## src/rtl/writeback_unit.sv

```systemverilog
// Writeback stage: turns retiring execute-stage results into register-file writes,
// sequencing loads through a request/acknowledge memory read with a timeout.
module writeback_unit #(
   parameter int DATA_W         = 8,
   parameter int SEL_W          = 2,
   parameter int TIMEOUT_CYCLES = 16
) (
   input  logic              i_Clk,
   input  logic              i_Rst,
   input  logic              i_Valid,
   output logic              o_Ready,
   input  logic              i_Wb_En,
   input  logic              i_UseMem,
   input  logic [SEL_W-1:0]  i_Dest,
   input  logic [DATA_W-1:0] i_Alu_Result,
   output logic              o_Mem_Req,
   output logic [DATA_W-1:0] o_Mem_Addr,
   input  logic              i_Mem_Ack,
   input  logic [DATA_W-1:0] i_Mem_Data,
   output logic              o_Write_En,
   output logic [SEL_W-1:0]  o_Write_Sel,
   output logic [DATA_W-1:0] o_Write_Data,
   output logic              o_Pending_Valid,
   output logic [SEL_W-1:0]  o_Pending_Sel,
   output logic              o_Mem_Err
);

   // The counter only ever counts up to TIMEOUT_CYCLES-1 before the abort.
   localparam int CNT_W = (TIMEOUT_CYCLES > 1) ? $clog2(TIMEOUT_CYCLES) : 1;
   localparam logic [CNT_W-1:0] CNT_LAST = CNT_W'(TIMEOUT_CYCLES - 1);

   typedef enum logic [0:0] {
      IDLE     = 1'b0,
      MEM_WAIT = 1'b1
   } state_t;

   state_t              state_r, state_s;
   logic [CNT_W-1:0]    cnt_r, cnt_s;
   logic                write_en_r, write_en_s;
   logic [SEL_W-1:0]    write_sel_r, write_sel_s;
   logic [DATA_W-1:0]   write_data_r, write_data_s;
   logic                mem_req_r, mem_req_s;
   logic [DATA_W-1:0]   mem_addr_r, mem_addr_s;
   logic                pend_valid_r, pend_valid_s;
   logic [SEL_W-1:0]    pend_sel_r, pend_sel_s;
   logic                mem_err_r, mem_err_s;

   // Next-state and next-output decode; pulses default low, everything else holds.
   always_comb begin
      state_s      = state_r;
      cnt_s        = cnt_r;
      write_en_s   = 1'b0;
      write_sel_s  = write_sel_r;
      write_data_s = write_data_r;
      mem_req_s    = mem_req_r;
      mem_addr_s   = mem_addr_r;
      pend_valid_s = pend_valid_r;
      pend_sel_s   = pend_sel_r;
      mem_err_s    = 1'b0;
      case (state_r)
         IDLE: begin
            if (i_Valid) begin
               if (i_Wb_En) begin
                  if (i_UseMem) begin
                     mem_req_s    = 1'b1;
                     mem_addr_s   = i_Alu_Result;
                     pend_valid_s = 1'b1;
                     pend_sel_s   = i_Dest;
                     cnt_s        = {CNT_W{1'b0}};
                     state_s      = MEM_WAIT;
                  end else begin
                     write_en_s   = 1'b1;
                     write_sel_s  = i_Dest;
                     write_data_s = i_Alu_Result;
                  end
               end else begin
                  state_s = IDLE;
               end
            end else begin
               state_s = IDLE;
            end
         end
         MEM_WAIT: begin
            // An ack in the expiry cycle takes priority over the abort.
            if (i_Mem_Ack) begin
               write_en_s   = 1'b1;
               write_sel_s  = pend_sel_r;
               write_data_s = i_Mem_Data;
               mem_req_s    = 1'b0;
               pend_valid_s = 1'b0;
               state_s      = IDLE;
            end else if (TIMEOUT_CYCLES != 0) begin
               if (cnt_r == CNT_LAST) begin
                  mem_err_s    = 1'b1;
                  mem_req_s    = 1'b0;
                  pend_valid_s = 1'b0;
                  state_s      = IDLE;
               end else begin
                  cnt_s = cnt_r + CNT_W'(1);
               end
            end else begin
               state_s = MEM_WAIT;
            end
         end
         default: begin
            state_s      = IDLE;
            mem_req_s    = 1'b0;
            pend_valid_s = 1'b0;
         end
      endcase
   end

   // State, counter and registered outputs.
   always_ff @(posedge i_Clk or posedge i_Rst) begin
      if (i_Rst) begin
         state_r      <= IDLE;
         cnt_r        <= {CNT_W{1'b0}};
         write_en_r   <= 1'b0;
         write_sel_r  <= {SEL_W{1'b0}};
         write_data_r <= {DATA_W{1'b0}};
         mem_req_r    <= 1'b0;
         mem_addr_r   <= {DATA_W{1'b0}};
         pend_valid_r <= 1'b0;
         pend_sel_r   <= {SEL_W{1'b0}};
         mem_err_r    <= 1'b0;
      end else begin
         state_r      <= state_s;
         cnt_r        <= cnt_s;
         write_en_r   <= write_en_s;
         write_sel_r  <= write_sel_s;
         write_data_r <= write_data_s;
         mem_req_r    <= mem_req_s;
         mem_addr_r   <= mem_addr_s;
         pend_valid_r <= pend_valid_s;
         pend_sel_r   <= pend_sel_s;
         mem_err_r    <= mem_err_s;
      end
   end

   assign o_Ready         = (state_r == IDLE);
   assign o_Write_En      = write_en_r;
   assign o_Write_Sel     = write_sel_r;
   assign o_Write_Data    = write_data_r;
   assign o_Mem_Req       = mem_req_r;
   assign o_Mem_Addr      = mem_addr_r;
   assign o_Pending_Valid = pend_valid_r;
   assign o_Pending_Sel   = pend_sel_r;
   assign o_Mem_Err       = mem_err_r;

endmodule

```

## config.mk

```make
export PLATFORM = ihp-sg13g2
export DESIGN_NAME = writeback_unit
export DESIGN_NICKNAME = d
export VERILOG_FILES = /design/src/rtl/writeback_unit.sv
export SDC_FILE = /design/constraint.sdc
export NUM_CORES = 1
export LEC_CHECK = 0
export ABC_AREA = 1
export ABC_CLOCK_PERIOD_IN_PS = 2300
export BUFFER_PORTS_ARGS = -buffer_cell sg13g2_buf_2
export CAP_MARGIN = 25
export CORE_MARGIN = 35
export CORE_UTILIZATION = 50
export CTS_CLUSTER_SIZE = 5
export DETAILED_ROUTE_END_ITERATION = 10
export PLACE_DENSITY_LB_ADDON = 0.3
export SKIP_LAST_GASP = 1
export SLEW_MARGIN = 25
export SYNTH_ARGS = -nofsm -noshare
export SYNTH_HDL_FRONTEND = slang
export SYNTH_SLANG_ARGS = --single-unit
export TNS_END_PERCENT = 100
```

## constraint.sdc

```tcl
create_clock -name i_Clk -period 2.3 [get_ports i_Clk]
set_clock_uncertainty 0.2 [all_clocks]
set_input_delay 0.115 -clock i_Clk [delete_from_list [all_inputs] [get_ports i_Clk]]
set_output_delay 0.115 -clock i_Clk [all_outputs]
set_load 0.05 [all_outputs]
```

Yosys cells after proc, flatten, opt, wreduce, memory -nomap -nowiden
Index checks and enable logic that the tools add are counted.
- memories kept: 0
- latch bits: 0
- memory bits (read-only): 0
- bits of input ports: 24
- output and inout bits: 25
- register bits after elaboration: 28
- RAM bits: 0
- word-level logic and storage cells: 60
- multiplexer cells: 36
- equality and inequality tests: 9
- reduce and logical (&&, ||, !) cells: 4
- magnitude comparators: 0
- divide/modulo/power cells: 0
- multipliers: 0
- bitwise gates (word level): 1
- add/sub/neg operators: 1
- shift-type cells: 0
- operators by type and width (operator ; count):
    $mux W8 ; 4
    $mux W4 ; 5
    $mux W1 ; 17
    $pmux W8 S2 ; 1
    $reduce_and A4 Y1 ; 3
    $ne A2 B2 Y1 const B ; 5
    $mux W2 ; 4
    $pmux W4 S2 ; 1
    $pmux W1 S2 ; 3
    $reduce_and A5 Y1 ; 1
    $add A4 B1 Y4 const B ; 1
    $eq A4 B4 Y1 const B ; 1
    $ne A2 B1 Y1 const B ; 2
    $pmux W2 S2 ; 1
    $ne A3 B2 Y1 const B ; 1
    $not A1 Y1 ; 1

Logic depth before layout (Yosys ltp)
Gate-level depths: netlist (run 1).
- depth in word-level cells: 4
- depth in mapped cells: 7
- mapped depth without buffers: 7

Least setup slack after synthesis (run 1)
OpenSTA, ideal clock, no wires.
- path type: register -> register
- start: reg state_r
- end: reg write_data_r[0], in the netlist o_Write_Data[0]
- period minus slack after synthesis: 1.089 ns
- buffers on the path: 1
- library setup time: 0.129 ns
- slack: 1.211 ns
- required time: 1.971 ns
- cell stages (with the launch flop): 5
- arrival time: 0.760 ns
- cell sequence: dfrbpq_1 inv_8 buf_1 o21ai_1 o21ai_1
- word-level cells in the longest chain between the ends: 3
- elaborated cells between the ends (all ways): 7
- those cells by class: 4 x eq/ne; 1 x mux; 1 x bitwise; 1 x reduce/logical
- ends and longest elaborated chain (what ; RTL line ; RTL):
    from (decl) ; 37 ; state_t state_r, state_s;
    from (signal assigned) ; 127 ; state_r <= state_s;
    $not A1 Y1 (no line) * ; - ;
    via o_Ready ; 11 ; output logic o_Ready,
    $ne A2 B2 Y1 (no line) / $ne A2 B1 Y1 (equally long branches) ; - ;
    $reduce_and A4 Y1 (no line) ; - ;
    to (signal assigned) ; 120 ; write_data_r <= {DATA_W{1'b0}};
    to (signal assigned) ; 131 ; write_data_r <= write_data_s;
    to (decl) ; 41 ; logic [DATA_W-1:0] write_data_r, write_data_s;
The timed path passes the listed nets; every way through them passes the cells marked *.
A chain may end at the register's enable or synchronous reset.

Worst setup path after layout (run 1)
- start: reg state_r
- end: reg write_data_r[7], in the netlist o_Write_Data[7]
- word-level cells in the longest chain between the ends: 3
- elaborated cells between the ends (all ways): 7
- those cells by class: 4 x eq/ne; 1 x mux; 1 x bitwise; 1 x reduce/logical
- ends and longest elaborated chain (what):
    $not A1 Y1 (no line)
    $ne A2 B2 Y1 (no line) / $ne A2 B1 Y1 (equally long branches)
    $reduce_and A4 Y1 (no line)
Several ways; a longest one is shown, not always the timed one.

==> results of run 1 <==
==> cells in the final DEF (no fill, tap or decap) <==
master and n:
mux2_1 6, nand2_2 5, nand4_1 1, nor3_1 1, buf_1 10, buf_2 53, inv_1 8, nand3_1 4
a21o_1 1, inv_8 1, nand2_1 26, nor2b_2 1, a22oi_1 1, nand2b_1 6, nor2_2 1, o21ai_1 25
a21oi_1 3, nor2b_1 3, dlygate4sd3_1 23, dfrbpq_1 28, a21oi_2 1
==> area by class of cell <==
class | instances | area share
timing repair buffer | 81 | 0.279
multi-input combinational | 85 | 0.254
inverter | 9 | 0.0195
clock buffer | 5 | 0.0143
sequential | 28 | 0.433
==> power by group through the flow <==
stage          clock network, W  registers, W  logic (W)
2_1_floorplan                 0      0.000980  0.0000966
6_report               0.000137      0.000829   0.000386
5_1_grt                0.000156      0.000835   0.000412
3_5_place_dp                  0      0.000842   0.000362
3_3_place_gp                  0      0.000838   0.000355
4_1_cts                0.000141      0.000828   0.000390
==> critical path, stage by stage, from the launching register on <==
cell	delay [ns]
dfrbpq_1	0.30
inv_8	0.05
buf_1	0.15
nor2_2	0.14
a21oi_2	0.05
nand2_2	0.09
buf_1	0.16
nand2_1	0.08
o21ai_1	0.04
dlygate4sd3_1	0.38
==> metrics by stage <==
| step | power (W) | util | worst slack (ns) | instance area (um2) |
|---|---|---|---|---|
| floorplan | 0.00108 | - | 1.21 | 2330 |
| global placement | 0.00119 | 0.627 | 1.01 | 2750 |
| detailed placement | 0.00120 | 0.627 | 0.897 | 2750 |
| CTS | 0.00136 | 0.720 | 0.580 | 3150 |
| global route | 0.00140 | 0.723 | 0.468 | 3170 |
| finish | 0.00135 | 0.723 | 0.551 | 3170 |
==> metal layers <==
metal,share of wire,vias to the layer above,wire [um],global-route usage
Metal5,0,-,0,0
Metal4,0.027,0,164,0
Metal3,0.43,21,2550,0.0664
Metal2,0.55,541,3270,0.105
Metal1,-,607,-,-
==> registers in the layout (all words and copies together) (netlist names) <==
| name | cells |
|---|---|
| o_Mem_Addr | 8 |
| o_Write_Data | 8 |
| cnt_r | 4 |
| o_Pending_Sel | 2 |
| o_Write_Sel | 2 |
| o_Mem_Err | 1 |
| o_Pending_Valid | 1 |
| o_Write_En | 1 |
| state_r | 1 |
==> final timing paths <==
check | slack [ns] | end | startpoint
max in group asynchronous | 1.32 | o_Write_Data[2] | i_Rst
min in group i_Clk | 0.03 | state_r | i_Valid
max reg2reg | 0.55 | o_Write_Data[7] | state_r
min reg2reg | 0.11 | o_Write_Data[2] | o_Write_Data[2]
max | 0.55 | o_Write_Data[7] | state_r
min | 0.03 | cnt_r[0] | i_Rst
==> cell families (layout without fill, tap and decap cells) <==
logic type	Yosys count	after routing	share of synthesized area
AOI/OAI and AO/OA	31	31	0.125
and+or+nand+nor	48	48	0.174
muxes	6	6	0.0468
buffers and inverters	16	95	0.0647
DFF	28	28	0.589
==> timing repair <==
item,in CTS,in global routing
resized for setup,0,0
endpoints found under the hold margin,23,1
hold buffers,22,1
==> run metrics, run 1 <==
total gr overflow 0; WHS between 0.02 and 0.03 ns; Tmin final between 1.5 and 2 ns; final-layout fill cell count between 150 and 200; leak pwr 101 nW; top cell type's share of synthesized area 0.589; sequential-to-total area share from yosys stat 0.589; I/O Pins between 40 and 50; Area Overhead vs Synth 36.1%; fraction of layout instances using a drive strength above 1 0.298; top cells by count, synth dfrbpq_1, nand2_1, o21ai_1; CTS Root Cell buf_2; Pre-antenna DRT Iters 4; initial core utilization 0.531; post-route ant nets 0; sequential fraction of design power 0.613; startpoint types flop; combinational share of power 0.285; antenna cell count 0; Die Footprint 19100 um2; power density cells ~430 nW/um2; GPL Wtd Cong 0.537; post-synth top area cell dfrbpq_1; max-fanout violation count 0; FF+latch area approximately 1400 um2; final cycle utilization of the critical path 0.760; ranking of synthesized cells by area dfrbpq_1, o21ai_1, nand2_1, mux2_1, nand2_2; flops & latches, synth 28; placed instance count 180; maximum root-to-sink buffer count 2; count leader, synth dfrbpq_1; tap cells 0; largest net degree at the start of global routing 9; worst min path class input port to async pin; ys flop type dfrbpq_1; outcome finished clean; number of global-route vias before repair around 1200; WL final about 6000 um; htree depth 2; warnings from Yosys 1; clock slew at the register clock pins of the worst setup and hold paths about 0.08 ns; setup bufs post-CTS 0; clock latency at the later pin of the worst-skew pair ~0.20 ns; first-pass GRT wire length 8700 um; Psw 0.000395 W; measured slew at the worst slew-check pin between 0.2 and 0.3 ns; total track usage 0.0420; Relative slew margins 0.886; DR iter-0 viols 39; Pint 0.000957 W; non-filler cells, final 208; VDD IR max between 2 and 3 mV; Crit path arrival time approximately 1.6 ns; antenna violations before repair 0; Die X around 140 um; PortBufs between 40 and 50; # Max-Cap Violations 0; placement row count 17; nets roughly 230; Syn Nets between 150 and 200; Die Span Y between 100 and 150 um; footprint of the multi-input gates 806 um2; syn_area_per_cell roughly 18 um2; DR vias/cell 5.62; Post-Synthesis Cells roughly 130; RSZ-0062 raised after global routing false; Distinct cells, synth 21; Worst Path Required between 2 and 2.5 ns; Core ar. 4380 um2; Setup CP Type flop to flop; CTS sink count 28; CTS tree built; Clock Power Share 0.101; total number of vias about 1200; synthesized area 2330 um2; Sw Ratio 0.292; crit path capture type flop; Avg WL per Cell around 29 um; R2R depth 9; Num CTS Buffers 5; Pins Over Slew Limit 0; Final Hold Vio Count 0; setup_tns 0 ns; HPWL Detailed 4620 um; Max Fclk between 0.5 and 0.6 GHz; # DRC 0; final setup fails 0; critical path peak fanout 8
Note: power is estimated with default switching activity, not from simulation.
==> run 2: changes to the inputs <==
--- a/config.mk
+++ b/config.mk
@@ -6,11 +6,11 @@
 export NUM_CORES = 1
 export LEC_CHECK = 0
 export ABC_AREA = 1
-export ABC_CLOCK_PERIOD_IN_PS = 2300
+export ABC_CLOCK_PERIOD_IN_PS = 1400
 export BUFFER_PORTS_ARGS = -buffer_cell sg13g2_buf_2
 export CAP_MARGIN = 25
 export CORE_MARGIN = 35
-export CORE_UTILIZATION = 50
+export CORE_UTILIZATION = 45
 export CTS_CLUSTER_SIZE = 5
 export DETAILED_ROUTE_END_ITERATION = 10
 export PLACE_DENSITY_LB_ADDON = 0.3
==> constraint.sdc (replaced) <==
create_clock -name i_Clk -period 1.4 [get_ports i_Clk]
set_clock_uncertainty 0.2 [all_clocks]
set_input_delay 0.07 -clock i_Clk [delete_from_list [all_inputs] [get_ports i_Clk]]
set_output_delay 0.07 -clock i_Clk [all_outputs]
set_load 0.05 [all_outputs]
==> run 2 against run 1 <==
Net effect:
- setup slack lost 0.55 ns
- worst hold slack gained 0.021 ns
- count of clock-buffer cells in the layout is the same
- register-to-register slack lost 0.52 ns
==> run metrics, run 2 (synthesis gave the netlist of run 1 again) <==
clock latency at the later pin of the worst-skew pair 0.20 ns (about the same); I/O Pins 49 (unchanged); Avg WL per Cell 28.4 um (-1.4%); Tmin final 1.40 ns; # DRC 0 (unchanged); slowest cell on the critical path dlygate4sd3_1; Pins Over Slew Limit 0 (unchanged); Final Hold Vio Count 0 (unchanged); R2R Path Start state_r; Die X 142 um (+2.7%); most common cell after layout, fill and taps aside buf_2; Worst Path Required 1.28 ns (-0.91 ns); tap cells 0 (unchanged); Relative slew margins 0.909 (+0.0227); CP startpoint i_Mem_Ack; nets 241 (+3.0%); htree depth 2 (unchanged); largest net degree at the start of global routing 9 (unchanged); total number of vias 1184 (+1.3%); Critical R2R Capture o_Write_Data[0]; critical path peak fanout 7 (-1); RSZ-0062 raised after global routing true; Die Span Y 142 um (+2.7%); Metal2 wire length 3270 um (+0.21%); HPWL Detailed 4570 um (-1.1%); family with the most delay on the worst path buffers and inverters; VDD IR max 6.14 mV (+110%); Die Footprint 20100 um2 (+5.4%); Core ar. 4870 um2 (+11%); Metal3 WL 2720 um (+6.5%); Crit path arrival time 1.27 ns (-0.37 ns); antenna cell count 0 (unchanged); Critical Path, Cell by Cell dlygate4sd3_1 -> buf_2 -> nor2_2 -> a21oi_2 -> nand2_2 -> nand2_1 -> o21ai_1 -> dlygate4sd3_1; Pre-antenna DRT Iters 4 (unchanged); WHS 0.0468 ns (+0.0211 ns); CTS tree built; CP peak stage delay 0.40 ns (+0.02 ns); crit path capture type flop; Final Core Density 0.670 (-0.0536); most frequent cells in the layout buf_2, dfrbpq_1, nand2_1, o21ai_1, dlygate4sd3_1; DR iter-0 viols 43 (+10%); antenna violations before repair 0 (unchanged); Area Overhead vs Synth 40.0%; startpoint types input port; initial core utilization 0.478 (-0.0531); Setup CP Type input port to flop; worst min path class input port to flop; R2R depth 6 (-3); DR vias/cell 5.51 (-2.0%); final setup fails 0 (unchanged); WL Metal4 109 um (-34%); final cycle utilization of the critical path 0.997; clock slew at the register clock pins of the worst setup and hold paths 0.05 ns (-0.03 ns); placement row count 18 (+1); Max Fclk 0.716 GHz; Num CTS Buffers 5 (unchanged); Top cell by count, worst path dlygate4sd3_1; hold depth 4; max-fanout violation count 0 (unchanged); WL final 6100 um (+2.0%); CTS Root Cell buf_4; maximum root-to-sink buffer count 2 (unchanged); PortBufs 48 (unchanged); fraction of layout instances using a drive strength above 1 0.298 (-0.000403); post-route ant nets 0 (unchanged); Critical Path End o_Write_Data[0]; buffer and inverter count on the worst path 3 (-1); power density cells 705 nW/um2 (+65%); DP Area 2780 um2 (+1.1%); # Max-Cap Violations 0 (unchanged); GPL Wtd Cong 0.547 (+1.8%); total gr overflow 0 (unchanged); flop2flop setup slack 0.03 ns (-0.52 ns); WP depth 8 (-1); first-pass GRT wire length 8650 um (-0.57%); outcome finished clean; total track usage 0.0404 (-0.00156); CTS sink count 28 (unchanged); measured slew at the worst slew-check pin 0.228 ns (-0.0570 ns); final instance area 3260 um2 (+2.9%); number of global-route vias before repair 1187 (-2.5%); leak pwr 125 nW (+23%)
[run 2: power breakdown]
group          switching [W]  internal, W  total [W]
clock               0.000157     0.000132   0.000289
combinational       0.000420     0.000217   0.000637
sequential         0.0000733      0.00130    0.00137
total               0.000650      0.00165    0.00230
[run 2: worst min-delay path: stages]
cell     delay, ns
buf_2         0.06
a21o_1        0.12
nand2_2       0.07
o21ai_1       0.08
[run 2: layer usage]
metal,part of all wire,track usage
Metal2,0.54,0.100
Metal3,0.45,0.0653
Metal4,0.018,0
Metal5,0,0
[run 2: area by class of cell]
class / count / area, um2
Multi-Input combinational cell: 85 / 806
Inverter: 9 / 61.7
Sequential cell: 28 / 1370
Fill cell: 240 / 1610
Clock buffer: 5 / 72.6
Timing Repair Buffer: 88 / 945
[run 2: per-stage QoR]
stage	power [W]	TNS [ns]	std cells	worst slack, ns
floorplan	0.00177	0	129	0.311
global placement	0.00197	0	184	0.244
detailed placement	0.00198	0	184	0.223
CTS	0.00231	0	213	0.0116
global route	0.00238	-0.0238	215	-0.0238
finish	0.00230	0	215	0.00411
[run 2: how the worst min path moves through the flow]
stage	startpoint	endpoint	slack (ns)
3_3_place_gp	i_Alu_Result[5]	o_Mem_Addr[5]	0.07
2_1_floorplan	i_Alu_Result[2]	o_Mem_Addr[2]	-0.008
3_5_place_dp	i_Alu_Result[3]	o_Mem_Addr[3]	0.07
4_1_cts	i_Valid	o_Write_Data[1]	0.03
6_report	i_Valid	o_Write_Data[1]	0.05
5_1_grt	i_Valid	o_Write_Data[1]	0.06
[run 2: timing repair]
item                       in CTS  in global routing
hold endpoints to repair       25                  0
setup endpoints to repair       0                  2
resized for setup               0                  1
hold buffers                   24                  0
setup buffers                   0                  2
==> run 3: changes to the inputs <==
--- a/config.mk
+++ b/config.mk
@@ -5,7 +5,6 @@
 export SDC_FILE = /design/constraint.sdc
 export NUM_CORES = 1
 export LEC_CHECK = 0
-export ABC_AREA = 1
 export ABC_CLOCK_PERIOD_IN_PS = 1400
 export BUFFER_PORTS_ARGS = -buffer_cell sg13g2_buf_2
 export CAP_MARGIN = 25
==> run 3 against run 2 <==
Net effect:
- area after synthesis shrank 1.1%
- fmax grew 8.9%
- routed wire length shrank 9.2%
- register-to-register slack better by 0.15 ns
- via count shrank 19%
- largest power group unchanged
- highest routed layer unchanged
==> run metrics, run 3 <==
Area Overhead vs Synth 36.7%; VDD IR max 2.47 mV (-60%); warnings from Yosys 1 (unchanged); Metal3 track demand over resource 0.0551 (-0.0103); total gr overflow 0 (unchanged); worst min path class input port to async pin; CP peak stage delay 0.39 ns (about the same); slowest cell on the critical path dlygate4sd3_1; nets 199 (-17%); final cycle utilization of the critical path 0.916 (-0.0815); R2R depth 4 (-2); antenna violations before repair 0 (unchanged); most frequent cells in the layout buf_2, mux2_1, dfrbpq_1, dlygate4sd3_1, buf_1; Die Footprint 20000 um2 (-0.56%); Relative slew margins 0.907 (-0.00176); syn_area_per_cell 24.8 um2 (+37%); post-route ant nets 0 (unchanged); top cell type's share of synthesized area 0.596 (+0.00650); Metal4 usage 0 (unchanged); number of global-route vias before repair 1063 (-10%); startpoint types input port; first-pass GRT wire length 7880 um (-9.0%); ranking of synthesized cells by area dfrbpq_1, mux2_1, buf_8, a21oi_1, nand2_1; final setup fails 0 (unchanged); ys flop type dfrbpq_1; Max Fclk 0.780 GHz (+8.9%); # DRC 0 (unchanged); CTS sink count 28 (unchanged); CTS Root Cell buf_4; maximum root-to-sink buffer count 2 (unchanged); Post-Synthesis Cells 93 (-28%); Tmin final 1.28 ns (-0.114 ns); DR vias/cell 5.54 (+0.56%); CP startpoint i_UseMem; total track usage 0.0372 (-0.00324); Core ar. 4830 um2 (-0.67%); most common cell after layout, fill and taps aside buf_2; GPL Wtd Cong 0.545 (-0.46%); Final WS setup 0.118 ns (+0.114 ns); PortBufs 48 (unchanged); Final Hold Vio Count 0 (unchanged); max-fanout violation count 0 (unchanged); WL Metal4 44 um (-60%); DR iter-0 viols 43 (unchanged); Critical Path, Cell by Cell dlygate4sd3_1 -> buf_2 -> nor2b_2 -> a21oi_1 -> dlygate4sd3_1 -> a21oi_1; # Max-Cap Violations 0 (unchanged); initial core utilization 0.476 (-0.00202); antenna cell count 0 (unchanged); GR Layer Usage Metal2 0.0985 (-0.00162); Critical R2R Capture o_Pending_Valid; Die Span Y 142 um (-0.28%); flop2flop setup slack 0.18 ns (+0.15 ns); clock slew at the register clock pins of the worst setup and hold paths 0.05 ns (about the same); total number of vias 958 (-19%); crit path capture type flop; family with the most delay on the worst path buffers and inverters; buffer and inverter count on the worst path 3 (unchanged); fraction of layout instances using a drive strength above 1 0.335 (+0.0376); power density cells 755 nW/um2 (+7.1%); largest net degree at the start of global routing 9 (unchanged); Die X 142 um (-0.28%); placement row count 18 (unchanged); CTS tree built; clock latency at the later pin of the worst-skew pair 0.19 ns (about the same); top cells by count, synth mux2_1, dfrbpq_1, inv_1; flops & latches, synth 28 (unchanged); post-synth top area cell dfrbpq_1; Distinct cells, synth 22 (+4.8%); critical path peak fanout 4 (-3); Pre-antenna DRT Iters 4 (unchanged); R2R Path Start state_r; sequential-to-total area share from yosys stat 0.596 (+0.00650); synthesized area 2300 um2 (-1.1%); count leader, synth mux2_1; most used routing layer Metal2; Avg WL per Cell 32.0 um (+13%); Syn Nets 117 (-24%); leak pwr 132 nW (+6.3%); htree depth 2 (unchanged); WL final 5540 um (-9.2%); Pins Over Slew Limit 0 (unchanged); measured slew at the worst slew-check pin 0.233 ns (+0.00440 ns); Crit path arrival time 1.16 ns (-0.11 ns); Num CTS Buffers 5 (unchanged); I/O Pins 49 (unchanged); setup_tns 0 ns (unchanged); outcome finished clean; post-CTS sizing 0 (unchanged); Metal2 wire length 3360 um (+2.7%); Metal3 WL 2130 um (-22%); RSZ-0062 raised after global routing false; pre-CTS WS 0.236 ns (+0.0127 ns); Setup CP Type input port to flop; Worst Path Required 1.28 ns (about the same); HPWL Detailed 4330 um (-5.2%); tap cells 0 (unchanged)
-- run 3: power breakdown --
group / internal (W) / total [W] / switching, W
registers: 0.00132 / 0.00140 / 0.0000801
clock network: 0.000132 / 0.000291 / 0.000159
logic: 0.000273 / 0.000684 / 0.000411
total: 0.00172 / 0.00238 / 0.000651
-- run 3: worst max-delay path by stage --
stage	end	slack, ns	cells after the start
floorplan	o_Mem_Err	0.33	4
global placement	o_Pending_Sel[0]	0.27	4
detailed placement	o_Mem_Addr[7]	0.24	4
CTS	o_Write_Data[4]	0.13	6
global route	o_Write_Data[6]	0.1	6
finish	o_Pending_Valid	0.12	6
-- run 3: routing by layer --
layer   part of all wire  vias to the layer above
Metal4            0.0079                        0
Metal2              0.61                      430
Metal1                 -                      513
Metal5                 0                        -
Metal3              0.38                       15
-- run 3: stage by stage --
step,instances,hold WS [ns],power [W],instance area (um2),utilization
after global routing,173,0.0263,0.00247,3150,0.651
after global placement,147,0.0456,0.00207,2730,0.565
after floorplan,93,-0.0686,0.00186,2300,-
final,173,0.0173,0.00238,3150,0.651
after detailed placement,147,0.0469,0.00207,2730,0.565
after CTS,173,0.0186,0.00240,3150,0.651
-- run 3: final cells by class --
class	instances	area, um2
Timing Repair Buffer	80	860
Clock buffer	5	72.6
Sequential cell	28	1370
Multi-Input combinational cell	55	816
Fill cell	225	1690
Inverter	5	27.2
-- run 3: timing repair --
item,4_1_cts,5_1_grt
setup buffers,0,0
endpoints found under the hold margin,26,0
hold buffers,21,0
-- run 3: kinds of logic (layout without fill, tap and decap cells) --
| kind of cell | Yosys count | count (layout) | share of synthesized area |
|---|---|---|---|
| multiplexers | 32 | 32 | 0.253 |
| flip-flops | 28 | 28 | 0.596 |
| AND/OR/NAND/NOR | 15 | 15 | 0.0654 |
| buffers and inverters | 10 | 90 | 0.0496 |
| AO/OA/AOI/OAI | 8 | 8 | 0.0362 |
-- run 3: worst reg2reg max path: cells and delay by family (launching register included) --
| kind | cells | stage delay (ns) |
|---|---|---|
| buffers and inverters | 1 | 0.39 |
| AND/OR/NAND/NOR | 1 | 0.12 |
| AO/OA/AOI/OAI | 2 | 0.15 |
| flip-flops | 1 | 0.26 |
